===== src/rtl/algo_tg_pkg.sv =====
// Shared types and helpers for the 1r1w algorithmic-memory traffic generator.
package algo_tg_pkg;

  typedef enum logic [2:0] {
    ST_IDLE,
    ST_WAITRDY,
    ST_FILL,
    ST_RW,
    ST_TAIL,
    ST_FINAL,
    ST_DRAIN,
    ST_DONE
  } tg_state_e;

  localparam logic [63:0] ERR_SAT = {64{1'b1}};

  // 32-bit base pattern: address XOR the seed replicated into every byte.
  function automatic logic [31:0] pat(input logic [31:0] a, input logic [7:0] s);
    return a ^ {4{s}};
  endfunction

endpackage


===== src/rtl/algo_tg_exp_pipe.sv =====
// Delay line for the expected-read tuple {valid, addr, data}; clears on reset.
module algo_tg_exp_pipe #(
  parameter int DEPTH = 2,
  parameter int W     = 8
) (
  input  logic         clk,
  input  logic         rst,
  input  logic [W-1:0] d,
  output logic [W-1:0] q
);

  logic [W-1:0] stg [DEPTH];

  always_ff @(posedge clk or negedge rst) begin
    if (!rst) begin
      for (int i = 0; i < DEPTH; i++) stg[i] <= '0;
    end else begin
      stg[0] <= d;
      for (int i = 1; i < DEPTH; i++) stg[i] <= stg[i-1];
    end
  end

  assign q = stg[DEPTH-1];

endmodule


===== src/rtl/algo_1r1w_traffic_gen.sv =====
// Traffic initiator and response checker for the user-side 1r1w memory port.
// Expected read data is the closed-form pattern of address and pass seed.
//
// state   | meaning
// IDLE    | waiting for start
// WAITRDY | waiting for IP initialisation
// FILL    | write pat(adr,0) to every address
// RW      | read with previous seed, write trailing address with current seed
// TAIL    | write last address of the pass
// FINAL   | read-only sweep against the last seed
// DRAIN   | let outstanding reads return
// DONE    | run complete, results held
module algo_1r1w_traffic_gen
  import algo_tg_pkg::*;
#(
  parameter int WIDTH      = 32,
  parameter int NUMADDR    = 8192,
  parameter int BITADDR    = 13,
  parameter int READ_DELAY = 2,
  parameter int NUMPASS    = 4,
  parameter int ERRW       = 16
) (
  input  logic               clk,
  input  logic               rst,
  input  logic               start,
  input  logic               ready,
  output logic               write,
  output logic [BITADDR-1:0] wr_adr,
  output logic [WIDTH-1:0]   din,
  output logic               read,
  output logic [BITADDR-1:0] rd_adr,
  input  logic               rd_vld,
  input  logic [WIDTH-1:0]   rd_dout,
  input  logic               rd_serr,
  input  logic               rd_derr,
  output logic               busy,
  output logic               done,
  output logic               fail,
  output logic [ERRW-1:0]    err_cnt,
  output logic [BITADDR-1:0] err_adr,
  output logic [7:0]         pass_cnt
);

  localparam int PW  = 1 + BITADDR + WIDTH;
  localparam int DCW = (READ_DELAY > 1) ? $clog2(READ_DELAY) : 1;
  localparam logic [BITADDR-1:0] LAST_ADR   = BITADDR'(NUMADDR - 1);
  localparam logic [7:0]         NPASS      = 8'(NUMPASS);
  localparam logic [DCW-1:0]     DRAIN_LOAD = DCW'(READ_DELAY - 1);

  function automatic logic [WIDTH-1:0] pat_w(input logic [BITADDR-1:0] a, input logic [7:0] s);
    logic [31:0]      v;
    logic [WIDTH-1:0] r;
    v = pat(32'(a), s);
    for (int i = 0; i < WIDTH; i++) r[i] = v[i % 32];
    return r;
  endfunction

  tg_state_e          state_q, state_d;
  logic [BITADDR-1:0] adr_q, adr_d;
  logic [7:0]         seed_q, seed_d;
  logic [DCW-1:0]     drain_q, drain_d;
  logic               clr;
  logic [WIDTH-1:0]   exp_data;

  logic               fail_q;
  logic [ERRW-1:0]    err_cnt_q;
  logic [BITADDR-1:0] err_adr_q;

  logic [PW-1:0]      pipe_q;
  logic               e_vld;
  logic [BITADDR-1:0] e_adr;
  logic [WIDTH-1:0]   e_data;
  logic               err_hit;
  logic               unused_serr;

  always_ff @(posedge clk or negedge rst) begin
    if (!rst) begin
      state_q <= ST_IDLE;
      adr_q   <= '0;
      seed_q  <= '0;
      drain_q <= '0;
    end else begin
      state_q <= state_d;
      adr_q   <= adr_d;
      seed_q  <= seed_d;
      drain_q <= drain_d;
    end
  end

  always_comb begin
    state_d  = state_q;
    adr_d    = adr_q;
    seed_d   = seed_q;
    drain_d  = drain_q;
    clr      = 1'b0;
    write    = 1'b0;
    wr_adr   = '0;
    din      = '0;
    read     = 1'b0;
    rd_adr   = '0;
    exp_data = '0;
    case (state_q)
      ST_IDLE, ST_DONE: begin
        if (start) begin
          clr     = 1'b1;
          seed_d  = '0;
          adr_d   = '0;
          state_d = ST_WAITRDY;
        end
      end
      ST_WAITRDY: begin
        if (ready) begin
          adr_d   = '0;
          state_d = ST_FILL;
        end
      end
      ST_FILL: begin
        if (ready) begin
          write  = 1'b1;
          wr_adr = adr_q;
          din    = pat_w(adr_q, 8'd0);
          if (adr_q == LAST_ADR) begin
            adr_d   = '0;
            seed_d  = 8'd1;
            state_d = ST_RW;
          end else begin
            adr_d = adr_q + 1'b1;
          end
        end
      end
      ST_RW: begin
        if (ready) begin
          read     = 1'b1;
          rd_adr   = adr_q;
          exp_data = pat_w(adr_q, seed_q - 8'd1);
          // Write trails the read by one address; nothing to write on the first cycle.
          if (adr_q != '0) begin
            write  = 1'b1;
            wr_adr = adr_q - 1'b1;
            din    = pat_w(adr_q - 1'b1, seed_q);
          end
          if (adr_q == LAST_ADR) state_d = ST_TAIL;
          else                   adr_d   = adr_q + 1'b1;
        end
      end
      ST_TAIL: begin
        if (ready) begin
          write  = 1'b1;
          wr_adr = LAST_ADR;
          din    = pat_w(LAST_ADR, seed_q);
          adr_d  = '0;
          if (seed_q == NPASS) begin
            state_d = ST_FINAL;
          end else begin
            seed_d  = seed_q + 8'd1;
            state_d = ST_RW;
          end
        end
      end
      ST_FINAL: begin
        if (ready) begin
          read     = 1'b1;
          rd_adr   = adr_q;
          exp_data = pat_w(adr_q, NPASS);
          if (adr_q == LAST_ADR) begin
            drain_d = DRAIN_LOAD;
            state_d = ST_DRAIN;
          end else begin
            adr_d = adr_q + 1'b1;
          end
        end
      end
      ST_DRAIN: begin
        if (drain_q == '0) state_d = ST_DONE;
        else               drain_d = drain_q - 1'b1;
      end
      default: state_d = ST_IDLE;
    endcase
  end

  algo_tg_exp_pipe #(
    .DEPTH (READ_DELAY),
    .W     (PW)
  ) u_exp_pipe (
    .clk (clk),
    .rst (rst),
    .d   ({read, rd_adr, exp_data}),
    .q   (pipe_q)
  );

  assign {e_vld, e_adr, e_data} = pipe_q;
  assign unused_serr = rd_serr;

  assign err_hit = (e_vld != rd_vld)
                 | (e_vld & rd_vld & rd_derr)
                 | (e_vld & rd_vld & ~rd_derr & (rd_dout != e_data));

  always_ff @(posedge clk or negedge rst) begin
    if (!rst) begin
      fail_q    <= 1'b0;
      err_cnt_q <= '0;
      err_adr_q <= '0;
    end else if (clr) begin
      fail_q    <= 1'b0;
      err_cnt_q <= '0;
      err_adr_q <= '0;
    end else if (err_hit) begin
      fail_q <= 1'b1;
      if (err_cnt_q != ERR_SAT[ERRW-1:0]) err_cnt_q <= err_cnt_q + 1'b1;
      if (err_cnt_q == '0)                err_adr_q <= e_adr;
    end
  end

  assign busy     = (state_q != ST_IDLE) && (state_q != ST_DONE);
  assign done     = (state_q == ST_DONE);
  assign fail     = fail_q;
  assign err_cnt  = err_cnt_q;
  assign err_adr  = err_adr_q;
  assign pass_cnt = seed_q;

endmodule

===== config.mk =====
export PLATFORM = ihp-sg13g2
export DESIGN_NAME = algo_1r1w_traffic_gen
export DESIGN_NICKNAME = d
export VERILOG_FILES = /design/src/rtl/algo_tg_pkg.sv /design/src/rtl/algo_tg_exp_pipe.sv /design/src/rtl/algo_1r1w_traffic_gen.sv
export SDC_FILE = /design/constraint.sdc
export NUM_CORES = 1
export LEC_CHECK = 0
export BUFFER_PORTS_ARGS = -buffer_cell sg13g2_buf_2
export CORE_MARGIN = 25
export CORE_UTILIZATION = 56
export CTS_BUF_LIST = sg13g2_buf_2 sg13g2_buf_4 sg13g2_buf_8
export DETAILED_ROUTE_END_ITERATION = 10
export HOLD_SLACK_MARGIN = 0.1
export PLACE_DENSITY_LB_ADDON = 0.05
export SLEW_MARGIN = 10
export SYNTH_ARGS = -nofsm -noshare
export SYNTH_HDL_FRONTEND = slang
export SYNTH_HIERARCHICAL = 1
export SYNTH_SLANG_ARGS = --single-unit

===== constraint.sdc =====
create_clock -name clk -period 1.7 [get_ports clk]
set_input_delay 0.085 -clock clk [delete_from_list [all_inputs] [get_ports clk]]
set_output_delay 0.085 -clock clk [all_outputs]
set_load 0.01 [all_outputs]

Yosys cells after proc, flatten, opt, wreduce, memory -nomap -nowiden --
Cells that the tools add are included.
Operators by class: reductions and logical operators 21, mux-type cells 58, equality and inequality tests 27, bitwise operators 11, add/sub/neg operators 6
Operator list (number):
- $mux 13 | 15
- $mux 32 | 4
- $pmux 32 s3 | 1
- $pmux 32 s2 | 1
- $xor 13x32->32 | 2
- $pmux 13 s4 | 1
- $mux 16 | 3
- $mux 8 | 5
- $pmux 13 s3 | 1
- $mux 3 | 11
- $ne 32x32->1 | 1
- $mux 27 | 1
- $ne 2x2->1 const B | 12
- $pmux 8 s3 | 1
- $pmux 3 s7 | 1
- $add 16x1->16 const B | 1
- $logic_not 16->1 | 1
- $ne 16x16->1 const B | 1
- $add 13x1->13 const B | 1
- $eq 13x13->1 const B | 1
- $not 13->13 | 1
- $reduce_bool 13->1 | 1
- $sub 13x1->13 const B | 1
- $eq 3x3->1 const B | 4
- 25 further kinds | 51
Word-level totals: output and inout bits 100, bits of input ports 39, register bits 147, word-level logic and storage cells 132

Longest topological paths before layout --
Gate-level depths: netlist (run 1).
word-level depth 6, mapped depth 10, gate-level depth less buffers 6

Hierarchy --
Netlist (run 1), hierarchy kept.
By module, submodules not included:
- algo_1r1w_traffic_gen | area each 9467.0 µm², cells each 755, seq. area each 2694.4 µm², instances 1
- algo_tg_exp_pipe | area each 4840.8 µm², cells each 138, seq. area each 4507.0 µm², instances 1

Worst setup path after synthesis (run 1) --
Ideal clock, no wire load.
path type reg-to-output, start register adr_q[6], end output din[22], path buffers 6, stages on the path, launching flop included 11, slack 0.255 ns, required time 1.615 ns, data arrival time 1.360 ns, cells stage by stage dfrbpq_1 buf_1 nor3_1 and3_1 buf_1 a21o_1 buf_2 buf_2 buf_2 a21oi_1 buf_1
On the way: cells in the longest elaborated chain, start to end 4
RTL lines:
- start, declared | RTL line algo_1r1w_traffic_gen.sv:59 | logic [BITADDR-1:0] adr_q, adr_d;
- start signal, assigned | RTL line algo_1r1w_traffic_gen.sv:84 | adr_q <= adr_d;
- $reduce_bool 13->1 | RTL line algo_1r1w_traffic_gen.sv:137 | if (adr_q != '0) begin
- $mux 32 | RTL line algo_1r1w_traffic_gen.sv:137
- $mux 32 | RTL line algo_1r1w_traffic_gen.sv:132 | if (ready) begin
- $pmux 32 s3 | RTL line algo_1r1w_traffic_gen.sv:102 | case (state_q)
- end, declared | RTL line algo_1r1w_traffic_gen.sv:29 | output logic [WIDTH-1:0] din,
No other way between the ends.

Final worst setup path (run 1) --
start register adr_q[3], end output wr_adr[7]
On the way: cells in the longest elaborated chain, start to end 4, elaborated cells between the ends (all ways) 5, classes of those cells 1 x add/sub; 3 x mux; 1 x reduce/logical
RTL lines:
- $sub 13x1->13 or $reduce_bool 13->1 (tied branches) | RTL line algo_1r1w_traffic_gen.sv:139, algo_1r1w_traffic_gen.sv:137
- $mux 13 * | RTL line algo_1r1w_traffic_gen.sv:137
- $mux 13 * | RTL line algo_1r1w_traffic_gen.sv:132
- $pmux 13 s3 * | RTL line algo_1r1w_traffic_gen.sv:102
- end, declared | RTL line algo_1r1w_traffic_gen.sv:28 | output logic [BITADDR-1:0] wr_adr,
Mark *: on every way between the ends. The rest lies on a longest branch, timed or not.

==> flow_summary.json, run 1 <==
{
  "outcome": "finished with violations",
  "violations": "fanout limit",
  "cts.sinks": 147,
  "dr.pass1.iters": 5,
  "syn_inst": 893,
  "timing.fmax_mhz": 617,
  "numCtsBuffers": 49,
  "grt_pass1_vias": 7107,
  "post-route-min-period_ns": 1.62,
  "wl_per_cell_um": 29.2,
  "path_max_fanout": 5,
  "die_area_um2": 44000,
  "power_density_nw_per_um2": 768,
  "power_mw": 13.0,
  "core_um2": 24700,
  "final_cells": 1098,
  "slew_violations": 0,
  "regToRegSetupSlack_ns": 0.12,
  "track_usage_pct": 9.46,
  "hold_path.class": "input pin to register",
  "clockRootBuffer": "buf_8",
  "postRouteAntennaNets": 0,
  "layout-drive-gt1-share_pct": 20.9,
  "clock_tree.buffer_depth": 3,
  "grt_use_metal3_pct": 15.0,
  "finalHoldWorstSlack_ns": 0.152,
  "drv_cap": 0,
  "critPathLaunch": "adr_q[3]$_DFFE_PN0P_",
  "metal4_usage_pct": 0.235,
  "r2r_start": "u_exp_pipe/q[4]$_DFF_PN0_",
  "rsz0062_at_grt": "yes",
  "place.gp.congestion": 0.602,
  "worst_slew_pin_slew_ns": 0.324,
  "required_ns": 1.62,
  "path_clk_slew_ns": 0.03,
  "final_nets": 1126,
  "worstSetupPathType": "register to primary output",
  "path_buf_inv": 2,
  "drv_fanout": 1,
  "die_w_um": 210,
  "ys_types": 30,
  "crit_slowest_cell": "or4_1",
  "finalWirelength_mm": 32.0,
  "vdd_drop_max_uv": 12100,
  "first_iter_violations": 459,
  "nFillCells": 1205,
  "taps": 0,
  "synth_nets": 932,
  "row_count": 41,
  "routed-via-count": 7207,
  "io_buffers": 137,
  "setup_viol": 0,
  "antenna_cells": 0,
  "reg2reg_depth": 8,
  "synth-seq-cells": 147,
  "initial_core_util_pct": 57.9,
  "syn-mean-instance-area_um2": 16.0,
  "min_from": "ready",
  "htreeDepth": 5,
  "grt_use_metal2_pct": 23.5,
  "yosysWarningCount": 4,
  "drc": 0,
  "fin_crit_sh_pct": 95.4,
  "clock_skew_ns": 0.00810,
  "worstHoldPathCells": 4,
  "dp_hpwl_mm": 25.0,
  "r2r_end": "err_cnt[4]$_DFFE_PN0P_",
  "overflow": 0,
  "relSlewSlack_pct": 87.1,
  "path_cells": "buf_8 > or4_1 > nor3_2 > and2_2 > o21ai_1 > a22oi_1 > nand2_1 > buf_2",
  "grt_busiest_layer": "Metal2",
  "viasPerCell": 6.56,
  "seq_area_frac_synth_pct": 50.3,
  "arrival_ns": 1.54,
  "tritoncts": "built",
  "startpoint_type": "register",
  "syn-cell-area_um2": 14300,
  "grt_pass1_wl_mm": 49.3,
  "worstSkewPairLatency_ns": 0.30,
  "dp.cells": 1024,
  "finalHoldViolCount": 0,
  "grt_max_degree": 17,
  "min_to": "adr_q[7]$_DFFE_PN0P_",
  "cp_top_family": "simple AND/OR/NAND/NOR gates",
  "cp-end-kind": "primary output",
  "area.growth.synth_to_final_pct": 18.4,
  "slowest_delay_ns": 0.25,
  "antenna_found_initial": 0,
  "p_leak_nw": 590,
  "io_pins": 139,
  "die_h_um": 210
}
-- worst reg2reg max path, delay by kind of cell, from the launching register on --
kind / cells / stage delay (ns)
flip-flops: 1 / 0.19
AND/OR/NAND/NOR: 4 / 0.74
AO/OA/AOI/OAI: 1 / 0.11
XOR/XNOR: 1 / 0.09
buffers and inverters: 2 / 0.33
-- flip-flops by register name, indices dropped and copies added, names as in the netlist --
name,flops
u_exp_pipe/q,46
u_exp_pipe/stg,46
err_cnt,16
adr_q,13
err_adr,13
pass_cnt,8
state_q,3
drain_q,1
fail,1
-- power breakdown --
group	internal [mW]	switching, mW
Sequential	5.84	0.343
Combinational	1.47	2.14
Clock	2.13	1.09
Total	9.44	3.58
-- cell usage after synthesis --
| cell | count | area [um2] |
|---|---|---|
| a21o_1 | 20 | 254 |
| a21oi_1 | 49 | 445 |
| a221oi_1 | 8 | 116 |
| a22oi_1 | 14 | 152 |
| and2_1 | 43 | 390 |
| and3_1 | 6 | 76.2 |
| and4_1 | 6 | 87.1 |
| buf_1 | 119 | 864 |
| buf_2 | 13 | 118 |
| buf_8 | 2 | 47.2 |
| dfrbpq_1 | 147 | 7200 |
| inv_1 | 26 | 142 |
| mux2_1 | 6 | 109 |
| nand2_1 | 56 | 406 |
| nand2b_1 | 13 | 118 |
| nand3_1 | 49 | 445 |
| nand3b_1 | 5 | 63.5 |
| nand4_1 | 32 | 348 |
| nor2_1 | 34 | 247 |
| nor2b_1 | 16 | 145 |
| nor3_1 | 26 | 236 |
| nor3_2 | 1 | 16.3 |
| nor4_1 | 17 | 185 |
| nor4_2 | 2 | 43.5 |
| o21ai_1 | 100 | 907 |
| or2_1 | 9 | 81.6 |
| or3_1 | 5 | 63.5 |
| or4_1 | 5 | 72.6 |
| xnor2_1 | 51 | 740 |
| xor2_1 | 13 | 189 |
-- repair_timing --
action / 4_1_cts / 5_1_grt
resized for setup: 6 / 28
hold buffers: 1 / 0
setup endpoints to repair: 49 / 57
pin swaps: 2 / 5
endpoints found under the hold margin: 2 / 0
setup buffers: 1 / 10
cloned: 0 / 0
-- worst max-delay path by stage --
stage,to,slack [ns],depth (start not counted)
2_1_floorplan,din[22],0.26,10
3_5_place_dp,state_q[2]$_DFFE_PN0P_,0.14,6
3_3_place_gp,err_cnt[4]$_DFFE_PN0P_,0.19,8
4_1_cts,wr_adr[7],0.002,8
5_1_grt,wr_adr[10],-0.02,8
6_report,wr_adr[7],0.08,8
-- kinds of logic after synthesis --
group                  Yosys count  share of synthesized area [%]
XOR/XNOR                        64                           6.49
AND/OR/NAND/NOR                325                           21.1
flip-flops                     147                           50.3
AO/OA/AOI/OAI                  191                           13.1
buffers and inverters          160                           8.18
multiplexers                     6                          0.761
-- through the flow --
stage          instance area (um2)  setup slack (ns)  util [%]  setup TNS [ns]
3_3_place_gp                 15500             0.186      62.7               0
6_report                     16900            0.0783      68.6               0
4_1_cts                      16800           0.00175      67.9               0
5_1_grt                      16900           -0.0235      68.6         -0.0835
3_5_place_dp                 15500             0.145      62.7               0
2_1_floorplan                14300             0.255         -               0
-- final cells by class --
type | count | area (um2) | share of cell area (%)
clock inverter | 13 | 70.8 | 0.418
multi-input combinational | 586 | 6030 | 35.6
sequential | 147 | 7210 | 42.6
clock buffer | 49 | 1160 | 6.82
timing repair buffer | 277 | 2340 | 13.8
inverter | 26 | 142 | 0.835
-- routing by layer --
metal | share of wire (%) | wire length, um | vias up
Metal2 | 51 | 16300 | 3375
Metal4 | 4.7 | 1510 | 0
Metal1 | - | - | 3544
Metal5 | 0 | 0 | -
Metal3 | 44 | 14200 | 288
-- placed cells by master, fill, tap and decap left out, types with 12 or more instances in the layout --
cell type,n
nand2b_1,12
nor3_1,22
xnor2_1,51
buf_8,51
buf_1,123
nor4_1,16
dfrbpq_1,142
and2_1,40
a21o_1,19
buf_2,149
nor2_1,31
xor2_1,13
a22oi_1,14
nand2_1,54
nand3_1,49
nor2b_1,15
a21oi_1,46
o21ai_1,100
inv_1,39
nand4_1,32
Note: power is estimated with default switching activity, not from simulation.
==> run 2, diff against run 1 <==
- ABC_AREA: default -> 1
- TNS_END_PERCENT: default -> 50
==> run 2 against run 1 <==
  * The flow finishes with violations (fanout limit, setup timing)
  * Maximum frequency down 14%
  * Flip-flop and latch count unchanged
  * Critical path type unchanged
  * Clock skew up 0.0062 ns
  * Largest power group unchanged
==> flow_summary.json, run 2 <==
{
  "synth-simple-area-share_pct": 24.4,
  "synth_compound_area_share_pct": 7.23,
  "p_leak_nw": 543,
  "antenna_cells": 0,
  "yosys.area.top_type": "dfrbpq_1",
  "pre_cts_slack_ns": 0.00566,
  "synth_common_cells": "165 x nand2_1, 147 x dfrbpq_1, 103 x nor2_1, 89 x inv_1, 77 x buf_1",
  "syn-mean-instance-area_um2": 15.2,
  "cp_top_family": "simple AND/OR/NAND/NOR gates",
  "synth_xor_area_share_pct": 5.18,
  "wl_per_cell_um": 27.5,
  "initial_core_util_pct": 57.7,
  "tritoncts": "built",
  "final_nets": 1149,
  "first_iter_violations": 475,
  "synth_area_leaders": "dfrbpq_1 54%, nand2_1 8.9%, nor2_1 5.6%",
  "viasPerCell": 5.87,
  "required_ns": 1.62,
  "die_h_um": 205,
  "hold_path.class": "input pin to register",
  "die_area_um2": 42000,
  "clockRootBuffer": "buf_8",
  "cts.sinks": 147,
  "power_density_nw_per_um2": 734,
  "seq_area_frac_synth_pct": 53.5,
  "rsz0062_at_grt": "yes",
  "path_cells": "inv_1 > nand4_1 > nor3_2 > nand3_1 > nor2_2 > nand2_2 > nor2_2 > a21oi_2 > buf_8 > buf_16 > nand2_2 > nand3_1 > buf_2",
  "die_w_um": 205,
  "yosysWarningCount": 4,
  "antenna_found_initial": 0,
  "layout_common_cells": "157 x buf_2, 145 x nand2_1, 143 x dfrbpq_1, 99 x inv_1, 99 x buf_1",
  "syn-cell-area_um2": 13500,
  "worstSkewPairLatency_ns": 0.31,
  "violations": "fanout limit, setup timing",
  "synth_comb_area_leader": "simple AND/OR/NAND/NOR gates",
  "postRouteAntennaNets": 0,
  "post-route-min-period_ns": 1.89,
  "synth_most_common_cell": "nand2_1",
  "worstSetupPathType": "register to primary output",
  "startpoint_type": "register",
  "regToRegSetupSlack_ns": 0.04,
  "setup_viol": 46,
  "path_buf_inv": 4,
  "syn_inst": 884,
  "relSlewSlack_pct": 85.8,
  "crit_slowest_cell": "nand4_1",
  "area.growth.synth_to_final_pct": 22.4,
  "row_count": 40,
  "dp_hpwl_mm": 23.4,
  "routed-via-count": 6581,
  "arrival_ns": 1.81,
  "wl_metal2_mm": 16.4,
  "io_buffers": 137,
  "synth-seq-cells": 147,
  "drc": 0,
  "slew_violations": 0,
  "muxShareOfSynthArea_pct": 0,
  "final_common_cell": "buf_2",
  "wl_metal3_mm": 12.9,
  "grt_pass1_wl_mm": 45.3,
  "io_pins": 139,
  "finalWirelength_mm": 30.9,
  "taps": 0,
  "setup_slack_ns": -0.193,
  "slowest_delay_ns": 0.18,
  "cp-end-kind": "primary output",
  "drv_cap": 0,
  "clock_skew_ns": 0.0143,
  "overflow": 0,
  "dr.pass1.iters": 4,
  "vdd_drop_max_uv": 17200,
  "worst_slew_pin_slew_ns": 0.357,
  "clock_tree.buffer_depth": 3,
  "grt_max_degree": 17,
  "synth_top_area_share_pct": 53.5,
  "wl_metal4_mm": 1.61,
  "path_max_fanout": 7,
  "htreeDepth": 5,
  "track_usage_pct": 9.48,
  "final_core_util_pct": 70.7,
  "place.gp.congestion": 0.550,
  "numCtsBuffers": 49,
  "finalHoldViolCount": 0,
  "synth_flop_cell": "dfrbpq_1",
  "drv_fanout": 1,
  "outcome": "finished with violations",
  "fin_crit_sh_pct": 111,
  "layout-drive-gt1-share_pct": 25.0,
  "timing.fmax_mhz": 528,
  "synth_nets": 923,
  "grt_pass1_vias": 6374,
  "path_clk_slew_ns": 0.03,
  "core_um2": 23300,
  "ys_types": 30
}
## run 2: final timing paths
check / startpoint / end / cells after the start
setup / recovery: adr_q[4]$_DFFE_PN0P_ / wr_adr[4] / 13
hold / removal: rd_vld / fail$_DFFE_PN0P_ / 4
min in group asynchronous: rst / err_cnt[10]$_DFFE_PN0P_ / 2
setup reg to reg: err_cnt[1]$_DFFE_PN0P_ / err_cnt[14]$_DFFE_PN0P_ / 13
max in group asynchronous: rst / u_exp_pipe/q[23]$_DFF_PN0_ / 4
hold reg to reg: u_exp_pipe/stg[74]$_DFF_PN0_ / u_exp_pipe/q[28]$_DFF_PN0_ / 0
## run 2: tightest hold or removal path, stage by stage
cell	delay, ns
buf_2	0.06
nor2_1	0.06
nand2b_2	0.13
a21oi_1	0.08
## run 2: what timing repair did
action | 4_1_cts | 5_1_grt
hold buffers | 1 | 0
pin swaps | 9 | 18
gates cloned | 0 | 0
setup buffers | 23 | 15
endpoints found under the setup margin | 46 | 103
gates resized for setup | 31 | 41
hold endpoints to repair | 1 | 0
## run 2: stage by stage
| stage | cells | cell area (um2) | TNS [ns] | total power, mW | hold WS [ns] |
|---|---|---|---|---|---|
| after floorplan | 884 | 13500 | 0 | 7.57 | 0.182 |
| after global placement | 1028 | 14700 | 0 | 8.41 | 0.185 |
| after detailed placement | 1028 | 14700 | 0 | 8.49 | 0.184 |
| after CTS | 1111 | 16200 | -6.41 | 12.0 | 0.181 |
| after global routing | 1121 | 16500 | -12.55 | 12.6 | 0.159 |
| final | 1121 | 16500 | -6.11 | 12.1 | 0.160 |
## run 2: where the power goes
group          switching (mW)  internal [mW]  total, mW
Combinational            1.91           1.17       3.08
Sequential              0.220           5.51       5.73
Clock                    1.13           2.13       3.26
Total                    3.26           8.82       12.1
## run 2: area by class of cell
| type | count | area (um2) |
|---|---|---|
| Fill cell | 1090 | 6840 |
| Inverter | 90 | 501 |
| Timing Repair Buffer | 267 | 2410 |
| Clock buffer | 49 | 1160 |
| Clock inverter | 13 | 70.8 |
| Sequential cell | 147 | 7210 |
| Multi-Input combinational cell | 555 | 5120 |
## run 2: kinds of logic after synthesis
logic type | count (synthesis)
AND/OR/NAND/NOR | 403
buffers and inverters | 182
flip-flops | 147
AO/OA/AOI/OAI | 104
XOR/XNOR | 48
## run 2: routing by layer
layer	vias up	GRT usage, %	share of wire, %
Metal1	3334	-	-
Metal2	3000	24.2	53
Metal3	245	14.3	42
Metal5	-	0	0.019
Metal4	2	0.514	5.2
==> run 3, diff against run 2 <==
- ABC_AREA: 1 -> default
==> run 3 against run 2 <==
  * The flow finishes with violations (fanout limit)
  * Sequential share of layout area down 1.1 points
  * Power grew 7.6%
  * Worst hold slack worse by 0.014 ns
  * Global-route usage is essentially flat
  * Die area is 4.8% higher
  * Combinational power rose by 17%
  * Core utilization decreased by 2.2 points
  * Design area grew 2.7%
  * Maximum frequency rose by 17%
  * Setup slack improved by 0.27 ns
==> flow_summary.json, run 3 (synthesis results as in run 1) <==
{
  "cp_top_family": "simple AND/OR/NAND/NOR gates",
  "p_seq_share_pct": 47.6,
  "power_switching_mw": 3.56,
  "fin_crit_sh_pct": 95.5,
  "vdd_drop_max_uv": 12100,
  "startpoint_type": "register",
  "layout_common_cells": "150 x buf_2, 142 x dfrbpq_1, 121 x buf_1, 100 x o21ai_1, 54 x nand2_1",
  "overflow": 0,
  "core_um2": 24700,
  "dp_hpwl_mm": 25.0,
  "path_max_fanout": 5,
  "power_mw": 13.0,
  "die_h_um": 210,
  "numCtsBuffers": 49,
  "p_leak_nw": 592,
  "dp.cells": 1024,
  "first_iter_violations": 455,
  "worstSetupPathType": "register to primary output",
  "drv_fanout": 1,
  "clkPwrFrac_pct": 24.8,
  "final_cells": 1096,
  "antenna_found_initial": 0,
  "routed-via-count": 7176,
  "clock_skew_ns": 0.00828,
  "io_buffers": 137,
  "power_density_nw_per_um2": 769,
  "grt_pass1_wl_mm": 49.3,
  "crit_slowest_cell": "or4_1",
  "outcome": "finished with violations",
  "layout-drive-gt1-share_pct": 20.7,
  "initial_core_util_pct": 57.9,
  "grt_max_degree": 17,
  "path_cells": "buf_8 > or4_1 > nor3_2 > and2_2 > o21ai_1 > a22oi_1 > nand2_1 > buf_2",
  "slowest_delay_ns": 0.26,
  "finalWirelength_mm": 32.0,
  "clockRootBuffer": "buf_8",
  "slew_violations": 0,
  "taps": 0,
  "track_usage_pct": 9.46,
  "final_nets": 1124,
  "viasPerCell": 6.55,
  "row_count": 41,
  "final_common_cell": "buf_2",
  "worstSkewPairLatency_ns": 0.30,
  "antenna_cells": 0,
  "p_comb_share_pct": 27.7,
  "arrival_ns": 1.54,
  "setup_viol": 0,
  "place_area_um2": 15500,
  "timing.fmax_mhz": 616,
  "internal-power_mw": 9.43,
  "tritoncts": "built",
  "drv_cap": 0,
  "die_area_um2": 44000,
  "finalHoldWorstSlack_ns": 0.147,
  "switching_share_pct": 27.4,
  "required_ns": 1.62,
  "die_w_um": 210,
  "path_buf_inv": 2,
  "io_pins": 139,
  "postRouteAntennaNets": 0,
  "violations": "fanout limit",
  "area.growth.synth_to_final_pct": 18.2,
  "worst_slew_pin_slew_ns": 0.323,
  "clock_tree.buffer_depth": 3,
  "hold_path.class": "input pin to register",
  "place.gp.congestion": 0.602,
  "dr.pass1.iters": 5,
  "htreeDepth": 5,
  "post-route-min-period_ns": 1.62,
  "design_area_um2": 16900,
  "relSlewSlack_pct": 87.1,
  "rsz0062_at_grt": "yes",
  "drc": 0,
  "wl_per_cell_um": 29.2,
  "cts.sinks": 147,
  "grt_pass1_vias": 7107,
  "finalHoldViolCount": 0,
  "path_clk_slew_ns": 0.03,
  "cp-end-kind": "primary output"
}
## run 3: cell types whose count changed in the layout (fill, tap and decap cells not counted), sizes merged, moves of 9 or more
cell / before / now
a21oi: 29 / 49
or2: 0 / 9
nand4: 7 / 32
and2: 2 / 43
xnor2: 32 / 51
a21o: 0 / 20
inv: 103 / 39
nor4: 8 / 19
o21ai: 66 / 100
nand2: 168 / 56
nor2: 109 / 34
## run 3: area by class of cell
cell class                      count  area (um2)
Timing Repair Buffer              275        2320
Sequential cell                   147        7210
Clock inverter                     13        70.8
Clock buffer                       49        1160
Fill cell                        1208        7790
Inverter                           26         142
Multi-Input combinational cell    586        6010
## run 3: worst paths after layout
path                                              startpoint                      endpoint  slack [ns]  cells after the start
worst max-delay path                    adr_q[3]$_DFFE_PN0P_                     wr_adr[7]        0.08                      8
worst min-delay path                                   ready          adr_q[7]$_DFFE_PN0P_        0.15                      4
worst max register to register     u_exp_pipe/q[4]$_DFF_PN0_        err_cnt[4]$_DFFE_PN0P_        0.12                      8
worst min register to register  u_exp_pipe/stg[67]$_DFF_PN0_    u_exp_pipe/q[21]$_DFF_PN0_        0.19                      0
max in group asynchronous                                rst    u_exp_pipe/q[30]$_DFF_PN0_        0.70                      5
min in group asynchronous                                rst  u_exp_pipe/stg[48]$_DFF_PN0_        0.39                      2
## run 3: metrics by stage
step | worst slack [ns] | util [%] | TNS [ns]
2_1_floorplan | 0.255 | - | 0
3_5_place_dp | 0.145 | 62.7 | 0
4_1_cts | 0.00175 | 67.9 | 0
5_1_grt | -0.0252 | 68.5 | -0.109
6_report | 0.0762 | 68.5 | 0
3_3_place_gp | 0.186 | 62.7 | 0
## run 3: power by group through the flow
| stage | Clock (mW) | Combinational [mW] | Sequential [mW] |
|---|---|---|---|
| global placement | 0 | 3.35 | 6.19 |
| global route | 3.41 | 3.96 | 6.24 |
| CTS | 3.25 | 3.47 | 6.17 |
| finish | 3.22 | 3.59 | 6.19 |
| floorplan | 0 | 2.45 | 6.04 |
| detailed placement | 0 | 3.41 | 6.21 |
## run 3: what timing repair did
action,CTS,global route
endpoints found under the setup margin,49,57
setup buffers,1,8
hold buffers,1,0
resized for setup,6,24
endpoints found under the hold margin,2,0
pin swaps,2,5
## run 3: worst reg2reg max path: cells and delay by family, from the launching register on
kind	cells	stage delay [ns]
buffers and inverters	2	0.33
and+or+nand+nor	4	0.74
xor gates and xnor gates	1	0.09
DFF	1	0.19
AOI/OAI and AO/OA	1	0.11
## run 3: metal layers
layer   vias up  track usage (%)  part of all wire [%]  wire length [um]
Metal1     3541                -                     -                 -
Metal2     3347             23.5                    51             16200
Metal3      288             15.0                    44             14200
Metal4        0            0.235                   5.0              1610
Metal5        -                0                     0                 0
